## src/rtl/s2p_frame_ctrl.sv

```systemverilog
// ---------------------------------------------------------------------------
// s2p_frame_ctrl
// Serial-to-parallel framer. Hunts for an N-bit sync pattern in an LSB-first
// bit stream, then captures WORDS words of N bits each. The words go into a
// DEPTH-entry output buffer drained with a valid/ready handshake.
//
// Optional build macro:
//   S2P_PARITY_EN - each data word is followed by one even-parity bit. A
//                   mismatch is flagged on word_perr. The word is pushed on
//                   the parity-bit edge.
//
// Ports:
//   clk          rising-edge clock
//   reset        synchronous active-high reset
//   data_in      serial data bit, sampled every edge
//   enable       1 = run the sequencer, 0 = return to IDLE
//   ovf_clear    pulse that clears the sticky overflow flag
//   word_ready   consumer accepts the head word
//   word_valid   buffer not empty
//   word_data    head word (bit k = k-th received data bit)
//   word_first   head word is word 0 of its frame
//   word_last    head word is word WORDS-1 of its frame
//   word_perr    head word failed its parity check
//   in_frame     sequencer is capturing a frame
//   overflow     sticky: a completed word was dropped
//   frame_count  completed frames, wraps at 255
// ---------------------------------------------------------------------------
module s2p_frame_ctrl #(
    parameter int unsigned  N     = 8,
    parameter logic [N-1:0] SYNC  = N'(8'hA5),
    parameter int unsigned  WORDS = 4,
    parameter int unsigned  DEPTH = 4
) (
    input  logic         clk,
    input  logic         reset,
    input  logic         data_in,
    input  logic         enable,
    input  logic         ovf_clear,
    input  logic         word_ready,
    output logic         word_valid,
    output logic [N-1:0] word_data,
    output logic         word_first,
    output logic         word_last,
    output logic         word_perr,
    output logic         in_frame,
    output logic         overflow,
    output logic [7:0]   frame_count
);

`ifdef S2P_PARITY_EN
    localparam int unsigned LAST_CNT = N;
`else
    localparam int unsigned LAST_CNT = N - 1;
`endif
    localparam int unsigned BW = (LAST_CNT > 0) ? $clog2(LAST_CNT + 1) : 1;
    localparam int unsigned FW = $clog2(N + 1);
    localparam int unsigned WW = (WORDS > 1) ? $clog2(WORDS) : 1;
    localparam int unsigned AW = (DEPTH > 1) ? $clog2(DEPTH) : 1;
    localparam int unsigned CW = $clog2(DEPTH + 1);

    typedef enum logic [1:0] {
        IDLE    = 2'd0,
        HUNT    = 2'd1,
        CAPTURE = 2'd2
    } state_t;

    typedef struct packed {
        logic [N-1:0] data;
        logic         first;
        logic         last;
        logic         perr;
    } entry_t;

    state_t         state;
    state_t         state_next;

    logic [N-1:0]   window;
    logic [N-1:0]   window_shift;
    logic [FW-1:0]  fill;
    logic [BW-1:0]  bit_cnt;
    logic [WW-1:0]  word_cnt;
    logic [N-1:0]   word_reg;
    logic [N-1:0]   word_cur;
    logic           perr_in;

    logic           sync_hit;
    logic           word_done;
    logic           last_word;
    logic           hunt_en;
    logic           capture_en;
    logic           enter_hunt;

    entry_t         mem [DEPTH];
    entry_t         head;
    logic [AW-1:0]  wr_ptr;
    logic [AW-1:0]  rd_ptr;
    logic [CW-1:0]  count;
    logic           full;
    logic           pop;
    logic           push_ok;
    logic           drop;

    // Status terms shared by the FSM and the datapath
    assign window_shift = {data_in, window[N-1:1]};
    assign sync_hit     = (state == HUNT) && enable && (fill >= FW'(N - 1))
                          && (window_shift == SYNC);
    assign word_done    = (state == CAPTURE) && enable && (bit_cnt == BW'(LAST_CNT));
    assign last_word    = (word_cnt == WW'(WORDS - 1));

    // State register
    always_ff @(posedge clk) begin
        if (reset) begin
            state <= IDLE;
        end else begin
            state <= state_next;
        end
    end

    // Next-state logic; enable low overrides everything
    always_comb begin
        state_next = state;
        if (!enable) begin
            state_next = IDLE;
        end else begin
            case (state)
                IDLE:    state_next = HUNT;
                HUNT:    if (sync_hit) state_next = CAPTURE;
                CAPTURE: if (word_done && last_word) state_next = HUNT;
                default: state_next = IDLE;
            endcase
        end
    end

    // FSM outputs and datapath strobes
    always_comb begin
        hunt_en    = 1'b0;
        capture_en = 1'b0;
        enter_hunt = 1'b0;
        in_frame   = (state == CAPTURE);
        if (enable) begin
            case (state)
                IDLE:    enter_hunt = 1'b1;
                HUNT:    hunt_en = 1'b1;
                CAPTURE: begin
                    capture_en = 1'b1;
                    enter_hunt = word_done && last_word;
                end
                default: ;
            endcase
        end
    end

    // Current word with this edge's sample merged in (parity edge leaves it unchanged)
    always_comb begin
        word_cur = word_reg;
        for (int unsigned i = 0; i < N; i++) begin
            if (bit_cnt == BW'(i)) word_cur[i] = data_in;
        end
    end

`ifdef S2P_PARITY_EN
    assign perr_in = (^word_cur) ^ data_in;
`else
    assign perr_in = 1'b0;
`endif

    // Sync window, bit/word counters and frame counter
    always_ff @(posedge clk) begin
        if (reset) begin
            window      <= '0;
            fill        <= '0;
            bit_cnt     <= '0;
            word_cnt    <= '0;
            word_reg    <= '0;
            frame_count <= '0;
        end else begin
            if (enter_hunt) begin
                window <= '0;
                fill   <= '0;
            end else if (hunt_en) begin
                window <= window_shift;
                if (fill != FW'(N)) fill <= fill + FW'(1);
            end

            if (sync_hit) begin
                bit_cnt  <= '0;
                word_cnt <= '0;
                word_reg <= '0;
            end else if (capture_en) begin
                word_reg <= word_cur;
                if (word_done) begin
                    bit_cnt <= '0;
                    // Dropped words still advance the word counter
                    if (last_word) begin
                        word_cnt    <= '0;
                        frame_count <= frame_count + 8'd1;
                    end else begin
                        word_cnt <= word_cnt + WW'(1);
                    end
                end else begin
                    bit_cnt <= bit_cnt + BW'(1);
                end
            end
        end
    end

    // Output buffer: a full buffer accepts a push only alongside a pop
    assign full    = (count == CW'(DEPTH));
    assign pop     = word_valid && word_ready;
    assign push_ok = word_done && (!full || pop);
    assign drop    = word_done && full && !pop;

    always_ff @(posedge clk) begin
        if (push_ok) begin
            mem[wr_ptr] <= '{data:  word_cur,
                             first: (word_cnt == '0),
                             last:  last_word,
                             perr:  perr_in};
        end
    end

    always_ff @(posedge clk) begin
        if (reset) begin
            wr_ptr <= '0;
            rd_ptr <= '0;
            count  <= '0;
        end else begin
            if (push_ok) wr_ptr <= (wr_ptr == AW'(DEPTH - 1)) ? '0 : wr_ptr + AW'(1);
            if (pop)     rd_ptr <= (rd_ptr == AW'(DEPTH - 1)) ? '0 : rd_ptr + AW'(1);
            case ({push_ok, pop})
                2'b10:   count <= count + CW'(1);
                2'b01:   count <= count - CW'(1);
                default: ;
            endcase
        end
    end

    // Sticky overflow; a drop in the same cycle as a clear wins
    always_ff @(posedge clk) begin
        if (reset) begin
            overflow <= 1'b0;
        end else if (drop) begin
            overflow <= 1'b1;
        end else if (ovf_clear) begin
            overflow <= 1'b0;
        end
    end

    // Head-of-buffer outputs, forced to zero while empty
    assign head       = mem[rd_ptr];
    assign word_valid = (count != '0);
    assign word_data  = word_valid ? head.data  : '0;
    assign word_first = word_valid ? head.first : 1'b0;
    assign word_last  = word_valid ? head.last  : 1'b0;
    assign word_perr  = word_valid ? head.perr  : 1'b0;

endmodule

```

## config.mk

```make
export PLATFORM = ihp-sg13g2
export DESIGN_NAME = s2p_frame_ctrl
export DESIGN_NICKNAME = d
export VERILOG_FILES = /design/src/rtl/s2p_frame_ctrl.sv
export SDC_FILE = /design/constraint.sdc
export NUM_CORES = 1
export LEC_CHECK = 0
export BUFFER_PORTS_ARGS = -buffer_cell sg13g2_buf_2
export CORE_UTILIZATION = 30
export DETAILED_ROUTE_END_ITERATION = 10
export HOLD_SLACK_MARGIN = 0.02
export PLACE_DENSITY = 0.52
export REMOVE_ABC_BUFFERS = 1
export SYNTH_ARGS = -nofsm -noshare
export SYNTH_HDL_FRONTEND = slang
export SYNTH_SLANG_ARGS = --single-unit
```

## constraint.sdc

```tcl
create_clock -name clk -period 1.05 [get_ports clk]
set_input_delay 0.1575 -clock clk [delete_from_list [all_inputs] [get_ports clk]]
set_output_delay 0.1575 -clock clk [all_outputs]
set_load 0.1 [all_outputs]
```

==> results of run 1 <==
## metrics by stage
stage	utilization [%]	setup TNS [ns]
2_1_floorplan	-	-45.15
3_3_place_gp	36.5	-4.03
3_5_place_dp	36.5	-5.01
4_1_cts	40.8	-2.84
5_1_grt	42.9	-7.31
6_report	42.9	-2.79
## area by class of cell
type / instances / area share [%]
clock buffers: 17 / 6.84
clock inverters: 12 / 0.596
multi-input cells: 259 / 31.3
inverters: 22 / 1.14
repair buffers: 120 / 16.8
flip-flops and latches: 84 / 37.6
tie cells: 85 / 5.63
## power by group
group	switching [mW]	internal, mW
Combinational	0.0944	0.0382
Sequential	0.00148	4.34
Clock	1.04	2.31
Total	1.14	6.69
## worst reg2reg max path, stage delays in order (launching register included)
cell and delay, ns:
dfrbpq_1 0.19, nand3_1 0.12, or2_2 0.20, or4_1 0.22, buf_8 0.12, mux2_1 0.13
## synthesized netlist by cell type, types with 2 or more instances
master / instances
and3_1: 4
buf_8: 4
nand3_1: 5
and2_1: 15
mux4_1: 10
buf_4: 5
or3_1: 6
nand2_1: 26
a21oi_1: 23
dfrbpq_1: 84
mux2_1: 46
o21ai_1: 14
or2_1: 4
or4_1: 4
buf_2: 5
inv_1: 22
nand3b_1: 8
nor4_2: 4
xnor2_1: 10
nand4_1: 7
nor3_1: 22
nor2b_1: 6
buf_1: 20
xor2_1: 2
nor4_1: 9
nand2b_1: 7
nor2_1: 23
## worst max-delay path by stage
stage,from,endpoint,slack (ns),depth (start not counted)
finish,flip-flop,word_last,-0.14,4
global route,flip-flop,word_last,-0.21,4
CTS,flip-flop,word_last,-0.17,4
detailed placement,enable,mem[0][9]$_DFFE_PP_,-0.11,6
global placement,enable,mem[0][2]$_DFFE_PP_,-0.09,6
floorplan,state[1]$_SDFFE_PP0P_,mem[1][0]$_DFFE_PP_,-0.80,4
## cell families after synthesis
family,count (synthesis),share of synthesized area (%)
and+or+nand+nor,151,18.6
DFF,84,52.6
muxes,56,15.5
buffers and inverters,56,6.10
AOI/OAI and AO/OA,40,4.78
xor gates and xnor gates,12,2.23
other,2,0.185
## per-layer routing
| metal | GRT usage [%] | vias up | wire, um |
|---|---|---|---|
| Metal1 | - | 1765 | - |
| Metal2 | 11.6 | 1391 | 7160 |
| Metal3 | 8.01 | 26 | 6010 |
| Metal4 | 0 | 0 | 188 |
| Metal5 | 0 | - | 0 |
## placed cells by master (no fill, tap or decap), types with 2 or more instances in the layout
cell type / instances
a21oi_1: 11
a21oi_2: 12
and2_1: 6
and2_2: 9
and3_1: 4
buf_1: 37
buf_16: 29
buf_2: 42
buf_4: 6
buf_8: 23
dfrbpq_1: 80
dfrbpq_2: 4
inv_1: 33
mux2_1: 42
mux2_2: 4
mux4_1: 10
nand2_1: 23
nand2_2: 3
nand2b_1: 6
nand3_1: 5
nand3b_1: 8
nand4_1: 7
nor2_1: 18
nor2_2: 5
nor2b_1: 6
nor3_1: 17
nor3_2: 6
nor4_1: 5
nor4_2: 8
o21ai_1: 14
or2_1: 2
or2_2: 2
or3_1: 5
or4_1: 4
tiehi: 84
xnor2_1: 10
xor2_1: 2
## timing repair
action                                  in CTS  in global routing
resized for setup                           43                 66
endpoints found under the setup margin      79                 93
pin swaps                                   25                 36
setup buffers                               18                 17
==> results.toml, run 1 <==
[setup_path]
cp_top_family = "multiplexers"
worstPathCellList = "buf_2 -> mux4_1 -> and2_2 -> buf_16"
reg2reg_to = "mem[0][9]$_DFFE_PP_"
path_class = "reg2out"
crit_buf_inv = 2
endpoint_kind = "output pin"
max_stage_delay_ns = 0.23
arrival_ns = 1.03
reg2regPathDepth = 5
rrSetupSlack_ns = -0.05
worstPathRequired_ns = 0.89
start_kind = "flip-flop"
slowest_stage = "mux4_1"
crit_fanout = 3
rr_startpoint = "bit_cnt[1]$_SDFFE_PP0P_"

[placed_design]
dp_cells = 540
portBuffers = 26
placedInstanceArea_sq_um = 9320
gp_congestion = 0.486
dp_hpwl_mm = 9.68
dp_slack_ns = -0.105

[routing]
totalWireLength_mm = 13.4
viasPerCell = 5.31
drtIter0Drc = 96
ant_nets = 0
vias = 3182
dr.pass1.iters = 4
wl_per_cell_um = 22.3
drc = 0

[cells_and_area]
drive_gt1_share_pct = 26.0
final_nets = 595
nFillCells = 1522
regArea_sq_um = 4120
antennaDiodeCount = 0
design_area_sq_um = 11000
fin_cells = 599
largest_reg_flops = 40
multi_input_area_sq_um = 3430
area_growth_pct = 39.9

[clock_tree]
postCtsHoldBufs = 0
cts-buffers-inserted = 17
worstSkewPairLatency_ns = 0.30
cts-root-buf = "buf_8"
cts_tree = "built"
clk_path_buf_depth = 2
htreeDepth = 4
clkTransAtPathRegs_ns = 0.03
cts.sinks = 84

[power]
ir_worst_vdd_mv = 12.5
p_leak_nw = 992
power_mw = 7.83
p_per_area_nw_per_um2 = 715

[timing]
maxSlewViolCount = 0
final_hold_viol_count = 0
max_slew.worst_pin.slew_ns = 0.218
fin_crit_sh_pct = 113
drv_fanout = 1
fmax_ghz = 0.840
setup_viol = 66
finalClockSkew_ns = 0.00677
fin_crit_ns = 1.19
slew_headroom_pct = 91.3
grt_setup_unrepaired = "true"
fin_hold_ws_ns = 0.0698
worst_slack_ns = -0.140

[synth]
yosys.area.top_type = "dfrbpq_1"
synthFlopType = "dfrbpq_1"
ys_ff_latch = 84
ys_warn_count = 1
avgSynthCellArea_sq_um = 19.5
netlist_instances = 401
seq_area_frac_synth_pct = 52.6
syn-cell-area_sq_um = 7830
ys_types = 33
synth_top_area_share_pct = 52.6
synth_area_leaders = "dfrbpq_1, mux2_1, mux4_1, a21oi_1, nor3_1"

[min_path]
min_path_cells = 2
hp-class = "in2reg"
hp-start = "reset"
min_to = "wr_ptr[0]$_SDFFE_PP0P_"

[floorplanning]
die-height_um = 197
tap_cells = 0
io_pins = 28
core_sq_um = 25500
dieWidth_um = 197
dieArea_sq_um = 38600
start_util_pct = 30.7
row_count = 42

[global_routing]
overflow = 0
grt_max_degree = 17
grt_pass1_vias = 3417
grt_util_all_layers_pct = 4.81
grt_pass1_wl_mm = 21.4
antenna_found_initial = 0

[outcome]
violations = "max-fanout violations, negative setup slack"
status = "complete, but fails checks"

[job]
drv_cap = 0
Note: power is estimated with default switching activity, not from simulation.
==> run 2, diff against run 1 <==
--- a/config.mk
+++ b/config.mk
@@ -6,10 +6,10 @@
 export NUM_CORES = 1
 export LEC_CHECK = 0
 export BUFFER_PORTS_ARGS = -buffer_cell sg13g2_buf_2
-export CORE_UTILIZATION = 30
+export CORE_UTILIZATION = 54
 export DETAILED_ROUTE_END_ITERATION = 10
 export HOLD_SLACK_MARGIN = 0.02
-export PLACE_DENSITY = 0.52
+export PLACE_DENSITY = 0.82
 export REMOVE_ABC_BUFFERS = 1
 export SYNTH_ARGS = -nofsm -noshare
 export SYNTH_HDL_FRONTEND = slang
==> results.toml, run 2 (synthesis results as in run 1) <==
[outcome]
status = "complete, but fails checks"
violations = "max-fanout violations, negative setup slack"

[power]
power_frac_clock_pct = 31.2
p_seq_share_pct = 66.8
swShare_pct = 14.5
p_leak_nw = 320
comb_power_share_pct = 2.1
p_per_area_nw_per_um2 = 628
p_sw_mw = 0.938
p_int_mw = 5.55
ir_worst_vdd_mv = 10.3

[clock_tree]
cts-buffers-inserted = 17
clkTransAtPathRegs_ns = 0.03
clk_path_buf_depth = 2
cts.sinks = 84
cts_tree = "built"
cts-root-buf = "buf_4"
htreeDepth = 4
worstSkewPairLatency_ns = 0.34

[cells_and_area]
area_growth_pct = 32.0
design_area_sq_um = 10300
layout_common_cells = "tiehi, dfrbpq_1, mux2_1, buf_1, buf_2"
fin_cells = 589
final_common_cell = "tiehi"
final_nets = 585
drive_gt1_share_pct = 24.4
antennaDiodeCount = 0
largest_reg_flops = 40
postLayoutCoreUtil_pct = 73.5

[setup_path]
max_stage_delay_ns = 0.23
start_kind = "flip-flop"
rrSetupSlack_ns = -0.05
crit_buf_inv = 2
worstPathRequired_ns = 0.89
endpoint_kind = "output pin"
cpMostUsedCell = "buf_16"
arrival_ns = 1.09
worstPathCellList = "buf_16 -> mux4_1 -> and2_2 -> buf_16"
crit_fanout = 8
reg2regPathDepth = 5
cp_top_family = "multiplexers"
reg2reg_to = "mem[3][3]$_DFFE_PP_"
path_depth = 4
rr_startpoint = "bit_cnt[1]$_SDFFE_PP0P_"
slowest_stage = "mux4_1"
path_class = "reg2out"

[routing]
routed.top_layer = "Metal5"
drtIter0Drc = 181
dr.pass1.iters = 4
vias = 3244
metal2_length_mm = 7.78
drc = 0
viasPerCell = 5.51
metal3_length_mm = 5.12
wl_per_cell_um = 22.4
route.metal4.wl_um = 268
totalWireLength_mm = 13.2
ant_nets = 0

[global_routing]
grt_pass1_wl_mm = 20.6
antenna_found_initial = 0
grt_max_degree = 17
grt_util_all_layers_pct = 7.47
overflow = 0
grt_pass1_vias = 3304

[timing]
fin_crit_ns = 1.24
finalClockSkew_ns = 0.00276
fmax_ghz = 0.803
slew_headroom_pct = 91.1
worst_slack_ns = -0.195
fin_crit_sh_pct = 119
max_slew.worst_pin.slew_ns = 0.223
maxSlewViolCount = 0
fin_setup_tns_ns = -3.23
setup_viol = 65
grt_setup_unrepaired = "true"
final_hold_viol_count = 0
fin_hold_ws_ns = 0.0561
drv_fanout = 1

[min_path]
min_path_cells = 4
hp-class = "in2reg"
hp-start = "ovf_clear"
min_to = "overflow$_SDFFE_PP0P_"

[floorplanning]
die-height_um = 155
start_util_pct = 55.7
dieArea_sq_um = 24100
tap_cells = 0
core_sq_um = 14100
row_count = 31
dieWidth_um = 155
io_pins = 28

[job]
drv_cap = 0

[placed_design]
gp_congestion = 0.492
dp_cells = 535
dp_hpwl_mm = 9.46
placedInstanceArea_sq_um = 9180
portBuffers = 26
[run 2: worst max path at each step]
stage                                      from                   to  slack, ns
after detailed placement                 enable  mem[1][4]$_DFFE_PP_      -0.09
after global routing                  flip-flop         word_data[0]      -0.28
after CTS                             flip-flop         word_data[0]      -0.24
after floorplan           state[1]$_SDFFE_PP0P_  mem[1][0]$_DFFE_PP_      -0.80
after global placement                   enable  mem[1][0]$_DFFE_PP_      -0.08
final                                 flip-flop         word_data[0]      -0.19
[run 2: what timing repair did]
item | in CTS | in global routing
gates resized for setup | 38 | 62
pin swaps | 12 | 31
cloned | 0 | 0
endpoints found under the hold margin | 1 | 0
setup buffers | 8 | 17
setup endpoints to repair | 80 | 89
hold buffers | 1 | 0
[run 2: per-stage QoR]
| step | worst slack [ns] | total power [mW] |
|---|---|---|
| after floorplan | -0.799 | 4.44 |
| after global placement | -0.0760 | 4.48 |
| after detailed placement | -0.0926 | 4.48 |
| after CTS | -0.240 | 6.50 |
| after global routing | -0.276 | 6.67 |
| final | -0.195 | 6.49 |
[run 2: cell type report]
type	instances	area (sq um)
inverter	22	123
sequential	84	4120
clock buffer	17	392
tie	85	617
fill	565	3730
multi-input combinational	259	3440
timing repair buffer	110	1570
clock inverter	12	65.3
[run 2: worst reg2reg max path: cells and delay by family (launching register included)]
family        cells  stage delay, ns
buf+inv           1            0.14
flops             1            0.19
mux               1            0.17
simple gates      3            0.48
[run 2: power groups by stage]
| stage | sequential, mW | clock [mW] | combinational [mW] |
|---|---|---|---|
| 3_5_place_dp | 4.38 | 0 | 0.107 |
| 5_1_grt | 4.33 | 2.19 | 0.151 |
| 2_1_floorplan | 4.38 | 0 | 0.0600 |
| 4_1_cts | 4.33 | 2.06 | 0.111 |
| 6_report | 4.33 | 2.02 | 0.135 |
| 3_3_place_gp | 4.38 | 0 | 0.105 |
[run 2: routing by layer]
metal,track usage (%),up-vias
Metal1,-,1753
Metal4,0,5
Metal5,0,-
Metal2,20.2,1415
Metal3,10.8,71
==> run 3, diff against run 2 <==
--- a/config.mk
+++ b/config.mk
@@ -6,11 +6,14 @@
 export NUM_CORES = 1
 export LEC_CHECK = 0
 export BUFFER_PORTS_ARGS = -buffer_cell sg13g2_buf_2
-export CORE_UTILIZATION = 54
+export CELL_PAD_IN_SITES_DETAIL_PLACEMENT = 1
+export CELL_PAD_IN_SITES_GLOBAL_PLACEMENT = 2
+export CORE_UTILIZATION = 39
 export DETAILED_ROUTE_END_ITERATION = 10
 export HOLD_SLACK_MARGIN = 0.02
 export PLACE_DENSITY = 0.82
 export REMOVE_ABC_BUFFERS = 1
+export SKIP_LAST_GASP = 1
 export SYNTH_ARGS = -nofsm -noshare
 export SYNTH_HDL_FRONTEND = slang
 export SYNTH_SLANG_ARGS = --single-unit
==> results.toml, run 3 (synthesis results as in run 1) <==
[outcome]
status = "complete, but fails checks"
violations = "max-fanout violations, negative setup slack"

[global_routing]
grt_util_all_layers_pct = 6.65
overflow = 0
grt_max_degree = 17
grt_pass1_vias = 3506
antenna_found_initial = 0
grt_pass1_wl_mm = 23.3

[setup_path]
path_class = "reg2out"
endpoint_kind = "output pin"
start_kind = "flip-flop"
crit_fanout = 8
rr_startpoint = "bit_cnt[1]$_SDFFE_PP0P_"
worstPathRequired_ns = 0.89
arrival_ns = 1.07

[placed_design]
dp_hpwl_mm = 11.0
gp_congestion = 0.480
placedInstanceArea_sq_um = 9310
dp_slack_ns = -0.158
portBuffers = 26

[min_path]
hp-class = "in2reg"
hp-start = "word_ready"

[routing]
ant_nets = 0
vias = 3268
wl_per_cell_um = 25.4
dr.pass1.iters = 6
totalWireLength_mm = 15.0
drc = 0
drtIter0Drc = 139
viasPerCell = 5.55

[clock_tree]
worstSkewPairLatency_ns = 0.30
htreeDepth = 4
cts-buffers-inserted = 17
postCtsHoldBufs = 0
cts.sinks = 84
clkTransAtPathRegs_ns = 0.03
cts_tree = "built"
cts-root-buf = "buf_8"
clk_path_buf_depth = 2

[timing]
maxSlewViolCount = 0
finalClockSkew_ns = 0.00634
fin_crit_ns = 1.22
grt_setup_unrepaired = "true"
setup_viol = 60
max_slew.worst_pin.slew_ns = 0.229
fmax_ghz = 0.816
slew_headroom_pct = 90.9
drv_fanout = 1
fin_crit_sh_pct = 117
final_hold_viol_count = 0
worst_slack_ns = -0.175
fin_hold_ws_ns = 0.123

[cells_and_area]
final_nets = 585
largest_reg_flops = 40
area_growth_pct = 36.4
layout_common_cells = "tiehi, dfrbpq_1, mux2_1, buf_2, buf_1"
design_area_sq_um = 10700
drive_gt1_share_pct = 22.4
antennaDiodeCount = 0
final_common_cell = "tiehi"

[floorplanning]
start_util_pct = 39.6
row_count = 37
core_sq_um = 19700
tap_cells = 0
dieWidth_um = 177
die-height_um = 177
io_pins = 28
dieArea_sq_um = 31200

[power]
p_int_mw = 6.69
p_leak_nw = 592
power_mw = 7.86
ir_worst_vdd_mv = 16.5
p_seq_share_pct = 55.2
comb_power_share_pct = 1.7
p_per_area_nw_per_um2 = 736
p_sw_mw = 1.17
swShare_pct = 14.9
power_frac_clock_pct = 43.1

[job]
drv_cap = 0
-- run 3: worst paths after layout --
path                                 end  slack (ns)  depth (start not counted)
hold / removal     count[1]$_SDFFE_PP0P_        0.12                          3
setup / recovery            word_data[6]       -0.17                          4
hold reg to reg   window[5]$_SDFFE_PP0P_        0.31                          2
setup reg to reg     mem[1][7]$_DFFE_PP_       -0.12                          5
-- run 3: routing by layer --
layer | GRT usage [%] | routed length, um | vias up
Metal3 | 9.72 | 6010 | 35
Metal4 | 0 | 218 | 0
Metal5 | 0 | 0 | -
Metal1 | - | - | 1749
Metal2 | 17.8 | 8740 | 1484
-- run 3: timing repair --
| item | in CTS | in global routing |
|---|---|---|
| gates cloned | 0 | 0 |
| pin swaps | 19 | 13 |
| setup buffers | 10 | 10 |
| endpoints found under the setup margin | 92 | 93 |
| gates resized for setup | 48 | 34 |
-- run 3: layout make-up --
type / count / area, sq um
Multi-Input combinational cell: 259 / 3350
Inverter: 22 / 125
Clock inverter: 12 / 65.3
Timing Repair Buffer: 110 / 1640
Clock buffer: 17 / 749
Sequential cell: 84 / 4120
Fill cell: 1242 / 9060
Tie cell: 85 / 617
-- run 3: through the flow --
stage / util (%) / TNS [ns] / instances
after floorplan: - / -45.15 / 450
after global placement: 47.2 / -5.10 / 542
after detailed placement: 47.2 / -6.21 / 542
after CTS: 52.8 / -7.12 / 581
after global routing: 54.1 / -11.70 / 589
final: 54.1 / -5.96 / 589
-- run 3: power groups by stage --
stage | clock network (mW) | registers (mW) | logic, mW
detailed placement | 0 | 4.38 | 0.116
global route | 3.59 | 4.34 | 0.154
finish | 3.38 | 4.34 | 0.137
global placement | 0 | 4.38 | 0.113
CTS | 3.46 | 4.34 | 0.126
floorplan | 0 | 4.38 | 0.0600
-- run 3: critical path, cell delays in order (launching register included) --
cell and delay (ns):
dfrbpq_2 0.20, buf_8 0.11, mux4_1 0.25, and2_2 0.12, buf_16 0.09
